### src/rtl/tx_pipe_arbiter.sv
// Two-source, packet-granular round-robin arbiter for the MAC TX FIFO write pipe.
// The grant is held until tlast; frames longer than MAX_BEATS are truncated and the rest drained.
module tx_pipe_arbiter #(
    parameter int MAC_WIDTH   = 8,
    parameter int TKEEP_WIDTH = 1,
    parameter int NIC_WIDTH   = MAC_WIDTH + TKEEP_WIDTH + 1,
    parameter int MAX_BEATS   = 1518,
    parameter int CNT_WIDTH   = 11
) (
    input  logic                 clk,
    input  logic                 reset,
    input  logic [NIC_WIDTH-1:0] src0_data,
    input  logic                 src0_req,
    output logic                 src0_ack,
    input  logic [NIC_WIDTH-1:0] src1_data,
    input  logic                 src1_req,
    output logic                 src1_ack,
    output logic [NIC_WIDTH-1:0] out_data,
    output logic                 out_req,
    input  logic                 out_ack,
    output logic                 busy,
    output logic                 owner,
    output logic                 oversize_err,
    input  logic                 err_clear,
    output logic [15:0]          pkt_count0,
    output logic [15:0]          pkt_count1
);

    localparam logic [1:0] ST_IDLE  = 2'd0;
    localparam logic [1:0] ST_BUSY  = 2'd1;
    localparam logic [1:0] ST_DRAIN = 2'd2;
    localparam logic [CNT_WIDTH-1:0] LAST_CNT = CNT_WIDTH'(MAX_BEATS - 1);

    if (NIC_WIDTH != MAC_WIDTH + TKEEP_WIDTH + 1) begin : g_bad_width
        $error("NIC_WIDTH must equal MAC_WIDTH+TKEEP_WIDTH+1");
    end
    if (MAX_BEATS < 2 || (64'd1 << CNT_WIDTH) <= 64'(MAX_BEATS)) begin : g_bad_cnt
        $error("MAX_BEATS must be >= 2 and fit in CNT_WIDTH bits");
    end

    logic [1:0]           r_state;
    logic                 r_prio;
    logic                 r_owner;
    logic                 r_err;
    logic [CNT_WIDTH-1:0] r_beat_cnt;
    logic [15:0]          r_pkt0;
    logic [15:0]          r_pkt1;

    logic [NIC_WIDTH-1:0] w_own_data;
    logic                 w_own_req;
    logic                 w_own_last;
    logic                 w_at_max;
    logic                 w_in_busy;
    logic                 w_in_drain;
    logic                 w_own_ack;
    logic                 w_fire;
    logic                 w_end_frame;
    logic                 w_trunc;
    logic                 w_drain_done;
    logic                 w_winner;

    assign w_own_data   = r_owner ? src1_data : src0_data;
    assign w_own_req    = r_owner ? src1_req  : src0_req;
    assign w_own_last   = w_own_data[NIC_WIDTH-1];
    assign w_at_max     = (r_beat_cnt == LAST_CNT);
    // Outputs are held quiet while reset is asserted, not just after it.
    assign w_in_busy    = (r_state == ST_BUSY)  && !reset;
    assign w_in_drain   = (r_state == ST_DRAIN) && !reset;
    assign w_fire       = w_in_busy && w_own_req && out_ack;
    assign w_end_frame  = w_fire && (w_own_last || w_at_max);
    assign w_trunc      = w_fire && w_at_max && !w_own_last;
    assign w_drain_done = w_in_drain && w_own_req && w_own_last;
    assign w_winner     = (src0_req && src1_req) ? r_prio : src1_req;
    assign w_own_ack    = (w_in_busy && out_ack && w_own_req) || (w_in_drain && w_own_req);

    assign src0_ack     = w_own_ack && !r_owner;
    assign src1_ack     = w_own_ack &&  r_owner;
    assign out_req      = w_in_busy && w_own_req;
    assign busy         = (r_state != ST_IDLE) && !reset;
    assign owner        = r_owner && !reset;
    assign oversize_err = r_err && !reset;
    assign pkt_count0   = reset ? 16'd0 : r_pkt0;
    assign pkt_count1   = reset ? 16'd0 : r_pkt1;

    // The last permitted beat carries a forced tlast so the FIFO sees a closed frame.
    always_comb begin
        out_data = '0;
        if (w_in_busy) begin
            out_data = w_own_data;
            if (w_at_max) out_data[NIC_WIDTH-1] = 1'b1;
        end
    end

    always_ff @(posedge clk) begin
        if (reset) begin
            r_state    <= ST_IDLE;
            r_prio     <= 1'b0;
            r_owner    <= 1'b0;
            r_err      <= 1'b0;
            r_beat_cnt <= '0;
            r_pkt0     <= 16'd0;
            r_pkt1     <= 16'd0;
        end else begin
            case (r_state)
                ST_IDLE: begin
                    if (src0_req || src1_req) begin
                        r_owner    <= w_winner;
                        r_beat_cnt <= '0;
                        r_state    <= ST_BUSY;
                    end
                end
                ST_BUSY: begin
                    if (w_end_frame) begin
                        r_prio  <= ~r_owner;
                        r_state <= w_trunc ? ST_DRAIN : ST_IDLE;
                    end else if (w_fire) begin
                        r_beat_cnt <= r_beat_cnt + 1'b1;
                    end
                end
                ST_DRAIN: begin
                    if (w_drain_done) r_state <= ST_IDLE;
                end
                default: r_state <= ST_IDLE;
            endcase

            if (w_trunc)        r_err <= 1'b1;
            else if (err_clear) r_err <= 1'b0;

            if (w_end_frame && !r_owner) r_pkt0 <= r_pkt0 + 16'd1;
            if (w_end_frame &&  r_owner) r_pkt1 <= r_pkt1 + 16'd1;
        end
    end

endmodule

### config.mk
export PLATFORM = asap7
export DESIGN_NAME = tx_pipe_arbiter
export DESIGN_NICKNAME = d
export VERILOG_FILES = /design/src/rtl/tx_pipe_arbiter.sv
export SDC_FILE = /design/constraint.sdc
export NUM_CORES = 1
export LEC_CHECK = 0
export ABC_CLOCK_PERIOD_IN_PS = 310
export BUFFER_PORTS_ARGS = -buffer_cell BUFx4_ASAP7_75t_R
export CORE_ASPECT_RATIO = 1.75
export CORE_MARGIN = 2.5
export CORE_UTILIZATION = 55
export CORNER = BC
export DETAILED_ROUTE_END_ITERATION = 6
export PLACE_DENSITY_LB_ADDON = 0.08
export SLEW_MARGIN = 5
export SYNTH_ARGS = -nofsm -noshare
export SYNTH_HDL_FRONTEND = slang
export SYNTH_SLANG_ARGS = --single-unit
### constraint.sdc
# times in ps, capacitances in fF
create_clock -name clk -period 310 [get_ports clk]
set_input_delay 62 -clock clk [delete_from_list [all_inputs] [get_ports clk]]
set_output_delay 62 -clock clk [all_outputs]
set_load 0.5 [all_outputs]
Word-level counts from Yosys, hierarchy flattened. Index checks and enable logic that the tools add are counted.

Bits of input ports: 26. Logic and storage cells: 70. Register bits: 48. Output and inout port bits: 48.

Bitwise logic cells: 1. Add/sub/neg operators: 3. Equal/unequal tests: 8. Mux-type cells: 18. Reductions and logical operators: 33.

Operator list (count): two-way mux 11 bit (3); adder 16 x 1 -> 16 bit (second input constant) (2); two-way mux 16 bit (2); one-hot mux 11 bit (2 select lines) (1); two-way mux 10 bit (2); logical AND 1 bit (19); adder 11 x 1 -> 11 bit (second input constant) (1); equality test 11 bit (second input constant) (1); inequality test 2 bit (second input constant) (5); two-way mux 2 bit (4); one-hot mux 2 bit (3 select lines) (1); nonzero test 2 bit (3); two-way mux 1 bit (5); AND reduction 2 bit (2); AND reduction 4 bit (1); zero test 1 bit (3); logical OR 1 bit (3); AND reduction 3 bit (1); equality test 2 x 1 -> 1 bit (second input constant) (1); equality test 2 bit (second input constant) (1); zero test 2 bit (1); NOT 1 bit (1).

Longest topological paths before layout. Gate-level depths: netlist of the first run.

Depth in word-level cells: 9. Depth in mapped cells: 8. Gate-level depth less buffers: 6.

Worst setup path before layout of the first run. No wires, ideal clock.

Kind: in2reg. From: input reset. To: register r_pkt1[15]. Path buffers: 2. Cell stages on the path: 8. Setup time: 14.9 ps. Data required time: 295.1 ps. Path slack: 60.1 ps. Data arrival time: 235.0 ps. Cells stage by stage: BUFx2 INVx2 AND4x1 NAND2x1 BUFx2 OR5x1 XOR2x2 AND2x4.

Longest elaborated chain between the ends: 6.

Ends and longest elaborated chain: from (decl) (line 11) `input logic reset,`; zero test 1 bit (line 67) `assign w_in_busy = (r_state == ST_BUSY) && !reset;`; logical AND 1 bit (line 67); logical AND 1 bit (2 in series) (line 69) `assign w_fire = w_in_busy && w_own_req && out_ack;`; logical AND 1 bit (line 70) `assign w_end_frame = w_fire && (w_own_last || w_at_max);`; logical AND 1 bit (line 130) `if (w_end_frame && r_owner) r_pkt1 <= r_pkt1 + 16'd1;`; to (signal assigned) (line 130); to (decl) (line 47) `logic [15:0] r_pkt1;`.

Several ways; a longest one is shown, not always the timed one. A chain may end at the register's enable or synchronous reset.

Final worst setup path of the first run.
From: register r_beat_cnt[6]. To: output out_data[9].

Longest elaborated chain between the ends: 3.

Ends and longest elaborated chain: from (decl) (line 45) `logic [CNT_WIDTH-1:0] r_beat_cnt;`; from (signal assigned) (line 117) `r_beat_cnt <= r_beat_cnt + 1'b1;`; equality test 11 bit (line 65) `assign w_at_max = (r_beat_cnt == LAST_CNT);`; two-way mux 1 bit (line 90) `if (w_at_max) out_data[NIC_WIDTH-1] = 1'b1;`; two-way mux 10 bit (line 88) `if (w_in_busy) begin`; to (decl) (line 18) `output logic [NIC_WIDTH-1:0] out_data,`.

Every way passes these cells.

==> flow_metrics.py, run 1 <==
metrics = {
    "floorplanning": {
        "die-width_um": 11.5,
        "initial_core_util": 0.566,
        "fp.dieH_um": 16.3,
        "core_area_um2": 71.1,
        "std_cell_rows": 41,
        "dieArea_um2": 187,
        "io_pins": 74,
    },
    "worst_setup_path": {
        "crit_start": "r_beat_cnt[6]",
        "r2r_cells": 6,
        "arrival_ps": 237,
        "critPathMaxFanout": 22,
        "worstPathRequired_ps": 248,
        "critPathCaptureType": "primary output",
        "reg2reg_from": "r_owner",
        "crit_type": "flop to primary output",
        "start_kind": "flop",
    },
    "yosys": {
        "synth_top_area_cell": "DFFHQNx1",
        "synth_area_per_cell_um2": 0.124,
        "ys_ff_latch": 48,
        "synth_warnings": 1,
        "synth_top_area_share": 0.348,
        "synth-async-reset-ratio": 0,
        "ys_types": 31,
        "yosysSeqAreaShare": 0.348,
        "synth_cells": 325,
        "synth_ff_type": "DFFHQNx1",
        "synthTopCellsByCount": "DFFHQNx1 (48), NOR2x1 (48), AND2x2 (38)",
        "syn-num-nets": 351,
        "synthTopCellsByArea": "DFFHQNx1 (35%), NOR2x1 (10%), AND2x2 (8.3%)",
        "syn_area_um2": 40.3,
    },
    "finish": {
        "n_fill_cell": 399,
        "antenna_cells": 0,
        "drive_above_1_share": 0.416,
        "final_nets": 417,
        "design_area_um2": 50.1,
        "area_delta_synth_final_pct": 24.4,
    },
    "clocking": {
        "htreeDepth": 2,
        "ctsResizeCount": 0,
        "clk_pin_slew_ps": 22,
        "cts.sinks": 48,
        "clock_latency_ps": 44,
        "postCtsSetupBuffers": 0,
        "cts_tree": "built",
        "cts_buffers": 5,
        "cts_hold_buf": 0,
        "root_buffer": "BUFx4",
        "clockBufferDepth": 2,
    },
    "drt": {
        "drtIter0Drc": 98,
        "num_vias": 3093,
        "final_antenna_net_count": 0,
        "viasPerCell": 6.53,
        "avgRoutedWirePerCell_um": 1.96,
        "first_pass_iters": 3,
        "drc": 0,
        "wirelength_um": 931,
    },
    "grt": {
        "grt_pass1_vias": 3140,
        "grt_pass1_wl_um": 1480,
        "overflow": 0,
        "grt_max_degree": 43,
        "grt_util_all_layers": 0.0601,
    },
    "status": {
        "status": "finished clean",
    },
    "sta": {
        "period_share": 0.964,
        "hold_viol": 0,
        "clock_skew_ps": 3.12,
        "period_minus_slack_ps": 299,
        "fin_ws_ps": 11.2,
        "rsz0062_at_grt": "no",
        "whs_ps": 36.9,
        "setup_viol": 0,
        "maxSlewViolCount": 0,
        "slew_headroom": 0.641,
        "fmaxAchievable_ghz": 3.35,
        "setup_tns_ps": 0,
        "max_slew.worst_pin.slew_ps": 115,
    },
    "hold_path": {
        "whs_path_depth": 3,
        "min_path_type": "primary input to flop",
        "min_from": "err_clear",
    },
    "placed_design": {
        "port_buffers": 73,
        "place_ws_ps": 47.9,
        "routabilityCongestion": 0.544,
        "place_area_um2": 49.1,
        "place_hpwl_um": 747,
    },
    "power": {
        "peakVddDrop_mv": 3.73,
        "powerDensity_nw_per_um2": 9000,
        "p_leak_nw": 31.9,
    },
    "job": {
        "drv_cap": 0,
    },
}
==> metrics by stage <==
| step | utilization | power [mW] | cells |
|---|---|---|---|
| finish | 0.704 | 0.451 | 474 |
| floorplan | - | 0.287 | 325 |
| global route | 0.704 | 0.461 | 474 |
| global placement | 0.690 | 0.306 | 466 |
| detailed placement | 0.690 | 0.306 | 466 |
| CTS | 0.704 | 0.452 | 474 |
==> worst paths after layout <==
check	endpoint	slack, ps
worst max-delay path	out_data[9]	11
worst min-delay path	r_err	37
worst max register to register	r_pkt0[8]	50
worst min register to register	r_beat_cnt[8]	40
==> area by class of cell <==
type	instances	area, um2	share of cell area
Sequential cell	48	14.0	0.279
Timing Repair Buffer	77	7.80	0.156
Clock inverter	1	0.117	0.00233
Tap cell	82	2.39	0.0477
Inverter	15	0.671	0.0134
Multi-Input combinational cell	244	24.2	0.484
Clock buffer	7	0.860	0.0172
==> state kept, by name, summed over array words and instances, names as in the netlist <==
name and flops:
r_err 1, r_pkt0 16, r_prio 1, r_state 2
r_owner 1, r_pkt1 16, r_beat_cnt 11
==> critical path, cell delays in order (launching register included) <==
cell and delay [ps]:
DFFHQNx1 48, OR3x1 31, OR5x1 42, OA21x2 39, NOR2x1 13, BUFx4 19
==> kinds of logic after synthesis <==
| logic type | share of synthesized area |
|---|---|
| AND/OR/NAND/NOR | 0.405 |
| AO/OA/AOI/OAI | 0.150 |
| XOR/XNOR | 0.0482 |
| flip-flops | 0.348 |
| buffers and inverters | 0.0500 |
==> where the power goes <==
group / leakage, nW / switching, mW / internal, mW
combinational: 23.2 / 0.0314 / 0.0310
clock: 0.794 / 0.0828 / 0.0716
sequential: 7.91 / 0.00118 / 0.233
==> cell usage in the layout, fill, tap and decap left out, types with 2 or more instances in the layout <==
master	synthesis	final
OR5x1	11	11
OA211x2	4	4
OR4x1	16	16
NAND2x1	11	11
BUFx3	2	4
AND2x2	38	38
XOR2x2	11	11
AO32x1	2	2
AO21x1	20	20
OR3x1	16	16
BUFx4	0	78
INVx1	14	14
AND5x1	2	2
DFFHQNx1	48	48
OA21x2	13	13
AND3x1	18	18
AND4x1	4	4
AOI21x1	3	3
AOI211x1	2	2
NOR2x1	48	48
OAI21x1	9	9
OR2x2	8	8
==> layer usage <==
layer	vias up	wire length [um]	GRT usage
M6	0	0	0
M3	161	481	0.134
M4	55	84	0.0298
M1	1259	-	-
M5	0	83	0.0361
M7	-	0	0
M2	1618	282	0.0927
Power figures use the tool's default switching activity.
==> run 2: changes to the inputs <==
--- a/config.mk
+++ b/config.mk
@@ -8,9 +8,10 @@
 export ABC_CLOCK_PERIOD_IN_PS = 310
 export BUFFER_PORTS_ARGS = -buffer_cell BUFx4_ASAP7_75t_R
 export CORE_ASPECT_RATIO = 1.75
-export CORE_MARGIN = 2.5
+export CORE_MARGIN = 1
 export CORE_UTILIZATION = 55
 export CORNER = BC
+export CTS_CLUSTER_SIZE = 16
 export DETAILED_ROUTE_END_ITERATION = 6
 export PLACE_DENSITY_LB_ADDON = 0.08
 export SLEW_MARGIN = 5
==> flow_metrics.py, run 2 (same netlist as run 1, synthesis figures left out) <==
metrics = {
    "sta": {
        "setup_tns_ps": 0,
        "rsz0062_at_grt": "no",
        "clock_skew_ps": 3.19,
        "max_slew.worst_pin.slew_ps": 124,
        "maxSlewViolCount": 0,
        "fmaxAchievable_ghz": 3.32,
        "setup_viol": 0,
        "period_minus_slack_ps": 301,
        "period_share": 0.971,
        "fin_ws_ps": 9.12,
        "hold_viol": 0,
        "slew_headroom": 0.611,
    },
    "floorplanning": {
        "core_area_um2": 71.1,
        "io_pins": 74,
        "dieArea_um2": 113,
        "initial_core_util": 0.566,
        "fp.dieH_um": 13.3,
        "std_cell_rows": 41,
        "die-width_um": 8.47,
    },
    "grt": {
        "grt_pass1_wl_um": 1290,
        "grt_util_all_layers": 0.0889,
        "busiest_layer": "M3",
        "m4_usage": 0.0263,
        "grt_use_m2": 0.166,
        "grt_pass1_vias": 2984,
        "grt_max_degree": 43,
        "overflow": 0,
        "grtUsagem3": 0.193,
    },
    "placed_design": {
        "place_hpwl_um": 605,
        "port_buffers": 73,
        "dp.cells": 465,
        "routabilityCongestion": 0.557,
        "place_ws_ps": 40.6,
    },
    "finish": {
        "final_common_cell": "BUFx4",
        "layout_common_cells": "BUFx4 (78), NOR2x1 (48), DFFHQNx1 (48), AND2x2 (38), AO21x1 (20)",
        "final_nets": 416,
        "antenna_cells": 0,
        "fin_cells": 473,
        "drive_above_1_share": 0.414,
        "area_delta_synth_final_pct": 24.2,
        "top_regs": "r_pkt0: 16 flops, r_pkt1: 16 flops, r_beat_cnt: 11 flops",
    },
    "hold_path": {
        "min_from": "err_clear",
        "min_path_type": "primary input to flop",
    },
    "clocking": {
        "clockBufferDepth": 2,
        "cts_buffers": 5,
        "cts_tree": "built",
        "ctsResizeCount": 0,
        "cts.sinks": 48,
        "cts_hold_buf": 0,
        "clock_latency_ps": 44,
        "clk_pin_slew_ps": 22,
        "root_buffer": "BUFx4",
        "htreeDepth": 2,
        "postCtsSetupBuffers": 0,
    },
    "drt": {
        "final_antenna_net_count": 0,
        "m4_length_um": 50,
        "avgRoutedWirePerCell_um": 1.66,
        "drc": 0,
        "wl_m3_um": 415,
        "first_pass_iters": 3,
        "num_vias": 3042,
        "viasPerCell": 6.43,
        "wirelength_m2_um": 261,
        "drtIter0Drc": 75,
        "wirelength_um": 783,
    },
    "status": {
        "status": "finished clean",
    },
    "worst_setup_path": {
        "rrSetupSlack_ps": 52,
        "arrival_ps": 239,
        "crit_start": "r_beat_cnt[6]",
        "crit_end": "out_data[9]",
        "worstPathRequired_ps": 248,
        "crit_type": "flop to primary output",
        "r2r_end": "r_pkt0[8]",
        "critPathMaxFanout": 22,
        "start_kind": "flop",
        "reg2reg_from": "r_owner",
        "r2r_cells": 6,
        "critPathCaptureType": "primary output",
    },
    "power": {
        "power.switching_mw": 0.116,
        "powerDensity_nw_per_um2": 8500,
        "p_int_mw": 0.309,
        "peakVddDrop_mv": 3.74,
        "power_frac_seq": 0.550,
        "p_leak_nw": 31.6,
        "combPwrFrac": 0.145,
        "pwr-share-clk": 0.304,
        "total_power_mw": 0.425,
        "switching_share": 0.273,
    },
    "job": {
        "drv_cap": 0,
    },
}
run 2: cell types whose count changed in the layout (fill, tap and decap cells not counted):
cell,before,now
BUFx12,1,0
BUFx3,4,3
BUFx4f,1,0
CKINVDCx5p33,0,1
INVx3,0,2
INVx6,1,0
run 2: per-stage QoR:
stage / utilization / area [um2] / hold slack [ps]
after CTS: 0.703 / 50.0 / 35.9
final: 0.703 / 50.0 / 36.8
after floorplan: - / 40.3 / 37.7
after detailed placement: 0.689 / 49.0 / 39.4
after global placement: 0.689 / 49.0 / 39.0
after global routing: 0.703 / 50.0 / 34.4
run 2: layer usage:
layer / part of all wire / vias to the layer above
M7: 0 / -
M6: 0 / 0
M5: 0.070 / 0
M4: 0.064 / 57
M3: 0.53 / 138
M2: 0.33 / 1590
M1: - / 1257
run 2: how the worst min path moves through the flow:
stage | end | cells past startpoint | slack [ps]
after floorplan | r_beat_cnt[8] | 1 | 38
after global placement | r_beat_cnt[8] | 1 | 39
after detailed placement | r_beat_cnt[8] | 1 | 39
after CTS | r_err | 3 | 36
after global routing | r_err | 3 | 34
final | r_err | 3 | 37
run 2: power by group through the flow:
stage	registers [mW]	logic (mW)	clock network, mW
after floorplan	0.244	0.0429	0
after global placement	0.244	0.0616	0
after detailed placement	0.244	0.0619	0
after CTS	0.234	0.0620	0.131
after global routing	0.234	0.0644	0.138
final	0.234	0.0618	0.129
run 2: critical path: stages, from the launching register on:
cell and delay, ps:
DFFHQNx1 48, OR3x1 30, OR5x1 41, OA21x2 39, NOR2x1 13, BUFx4 20
run 2: area by class of cell:
cell class                      instances  area [um2]
Clock buffer                            5       0.510
Clock inverter                          3       0.467
Fill cell                             409        21.1
Inverter                               15       0.671
Multi-Input combinational cell        244        24.2
Sequential cell                        48        14.0
Tap cell                               82        2.39
Timing Repair Buffer                   76        7.71
==> run 3: changes to the inputs <==
--- a/config.mk
+++ b/config.mk
@@ -9,8 +9,9 @@
 export BUFFER_PORTS_ARGS = -buffer_cell BUFx4_ASAP7_75t_R
 export CORE_ASPECT_RATIO = 1.75
 export CORE_MARGIN = 1
-export CORE_UTILIZATION = 55
+export CORE_UTILIZATION = 56
 export CORNER = BC
+export CTS_BUF_LIST = BUFx8_ASAP7_75t_R
 export CTS_CLUSTER_SIZE = 16
 export DETAILED_ROUTE_END_ITERATION = 6
 export PLACE_DENSITY_LB_ADDON = 0.08
==> constraint.sdc (replaced) <==
# times in ps, capacitances in fF
create_clock -name clk -period 310 [get_ports clk]
set_input_delay 77.5 -clock clk [delete_from_list [all_inputs] [get_ports clk]]
set_output_delay 77.5 -clock clk [all_outputs]
set_load 0.5 [all_outputs]
==> flow_metrics.py, run 3 (same netlist as run 1, synthesis figures left out) <==
metrics = {
    "status": {
        "status": "finished clean",
    },
    "power": {
        "power.switching_mw": 0.112,
        "powerDensity_nw_per_um2": 9280,
        "p_int_mw": 0.356,
        "peakVddDrop_mv": 3.59,
        "pwr-share-clk": 0.361,
        "combPwrFrac": 0.135,
        "p_leak_nw": 32.3,
        "power_frac_seq": 0.504,
        "switching_share": 0.240,
    },
    "clocking": {
        "cts.sinks": 48,
        "root_buffer": "BUFx8",
        "htreeDepth": 2,
        "clock_latency_ps": 38,
        "cts_buffers": 5,
        "cts_hold_buf": 0,
        "clk_pin_slew_ps": 15,
        "cts_tree": "built",
        "postCtsSetupBuffers": 0,
        "clockBufferDepth": 2,
    },
    "worst_setup_path": {
        "worstPathRequired_ps": 233,
        "start_kind": "flop",
        "worstPathCellList": "BUFx3 -> AND2x2 -> AOI21x1 -> OA21x2 -> NOR2x1 -> BUFx4",
        "rrSetupSlack_ps": 56,
        "r2r_end": "r_pkt1[15]",
        "crit_start": "r_owner",
        "critPathMaxFanout": 19,
        "reg2reg_from": "r_pkt1[2]",
        "crit_type": "flop to primary output",
        "critPathCaptureType": "primary output",
        "arrival_ps": 225,
        "r2r_cells": 6,
        "slowest_delay_ps": 51,
        "crit_slowest_cell": "DFFHQNx2",
    },
    "drt": {
        "drc": 0,
        "avgRoutedWirePerCell_um": 1.78,
        "num_vias": 3056,
        "drtIter0Drc": 70,
        "viasPerCell": 6.43,
        "first_pass_iters": 3,
        "wirelength_um": 845,
        "final_antenna_net_count": 0,
    },
    "grt": {
        "overflow": 0,
        "grt_util_all_layers": 0.0957,
        "grt_max_degree": 32,
        "grt_pass1_vias": 3115,
        "grt_pass1_wl_um": 1380,
    },
    "finish": {
        "final_util": 0.715,
        "n_fill_cell": 430,
        "final_common_cell": "BUFx4",
        "area_delta_synth_final_pct": 25.4,
        "layout_common_cells": "BUFx4 (73), NOR2x1 (48), DFFHQNx1 (47), AND2x2 (38), AO21x1 (20)",
        "antenna_cells": 0,
        "final_nets": 418,
        "design_area_um2": 50.5,
        "top_regs": "r_pkt0: 16 flops, r_pkt1: 16 flops, r_beat_cnt: 11 flops",
        "drive_above_1_share": 0.422,
    },
    "floorplanning": {
        "core_area_um2": 70.5,
        "die-width_um": 8.41,
        "fp.dieH_um": 13.2,
        "io_pins": 74,
        "initial_core_util": 0.571,
        "dieArea_um2": 111,
        "std_cell_rows": 41,
    },
    "job": {
        "drv_cap": 0,
    },
    "hold_path": {
        "whs_path_depth": 1,
        "hold_end": "r_beat_cnt[8]",
        "min_from": "r_beat_cnt[8]",
        "min_path_type": "flop to flop",
    },
    "sta": {
        "period_minus_slack_ps": 303,
        "setup_viol": 0,
        "period_share": 0.976,
        "fmaxAchievable_ghz": 3.30,
        "max_slew.worst_pin.slew_ps": 65.4,
        "hold_viol": 0,
        "maxSlewViolCount": 0,
        "slew_headroom": 0.796,
        "whs_ps": 39.9,
        "rsz0062_at_grt": "no",
        "setup_tns_ps": 0,
        "clock_skew_ps": 2.96,
    },
    "placed_design": {
        "place_hpwl_um": 641,
        "port_buffers": 73,
        "routabilityCongestion": 0.560,
        "place_area_um2": 49.2,
    },
}
-- run 3: cell type report --
class                   instances  area (um2)  share of cell area
multi-input cells             245        24.3               0.483
flip-flops and latches         48        14.0               0.278
repair buffers                 77        7.86               0.156
well taps                      82        2.39              0.0474
clock buffers                   6        1.05              0.0208
inverters                      15       0.685              0.0136
clock inverters                 2       0.117             0.00231
-- run 3: through the flow --
stage / cells / setup WS (ps) / total power, mW
3_5_place_dp: 466 / 28.4 / 0.306
4_1_cts: 475 / 7.56 / 0.470
3_3_place_gp: 466 / 29.7 / 0.306
2_1_floorplan: 325 / 44.6 / 0.287
6_report: 475 / 7.38 / 0.468
5_1_grt: 475 / 0.576 / 0.478
-- run 3: what timing repair did --
action                     4_1_cts  5_1_grt
setup endpoints to repair        1        1
gates resized for setup          1        1
cloned                           1        0
-- run 3: worst max-delay path by stage --
stage                   to  slack [ps]
2_1_floorplan   r_pkt1[15]          45
3_3_place_gp    r_pkt1[15]          30
3_5_place_dp    r_pkt1[15]          28
4_1_cts        out_data[9]           8
5_1_grt        out_data[9]         0.6
6_report       out_data[9]           7
-- run 3: power by group through the flow --
stage	Sequential [mW]	Clock (mW)	Combinational, mW
after floorplan	0.244	0	0.0429
after global placement	0.244	0	0.0619
after detailed placement	0.244	0	0.0623
after CTS	0.236	0.171	0.0633
after global routing	0.236	0.177	0.0657
final	0.236	0.169	0.0632
-- run 3: layer usage --
layer | GRT usage | wire, um | vias up
M3 | 0.217 | 457 | 141
M2 | 0.170 | 276 | 1603
M6 | 0 | 0 | 0
M5 | 0.0470 | 52 | 0
M1 | - | - | 1263
M4 | 0.0281 | 58 | 49
M7 | 0 | 0 | -
-- run 3: critical path: cells and delay by family, from the launching register on --
kind / cells / cell delay [ps]
flops: 1 / 51
compound gates: 2 / 53
buf+inv: 2 / 49
simple gates: 2 / 33
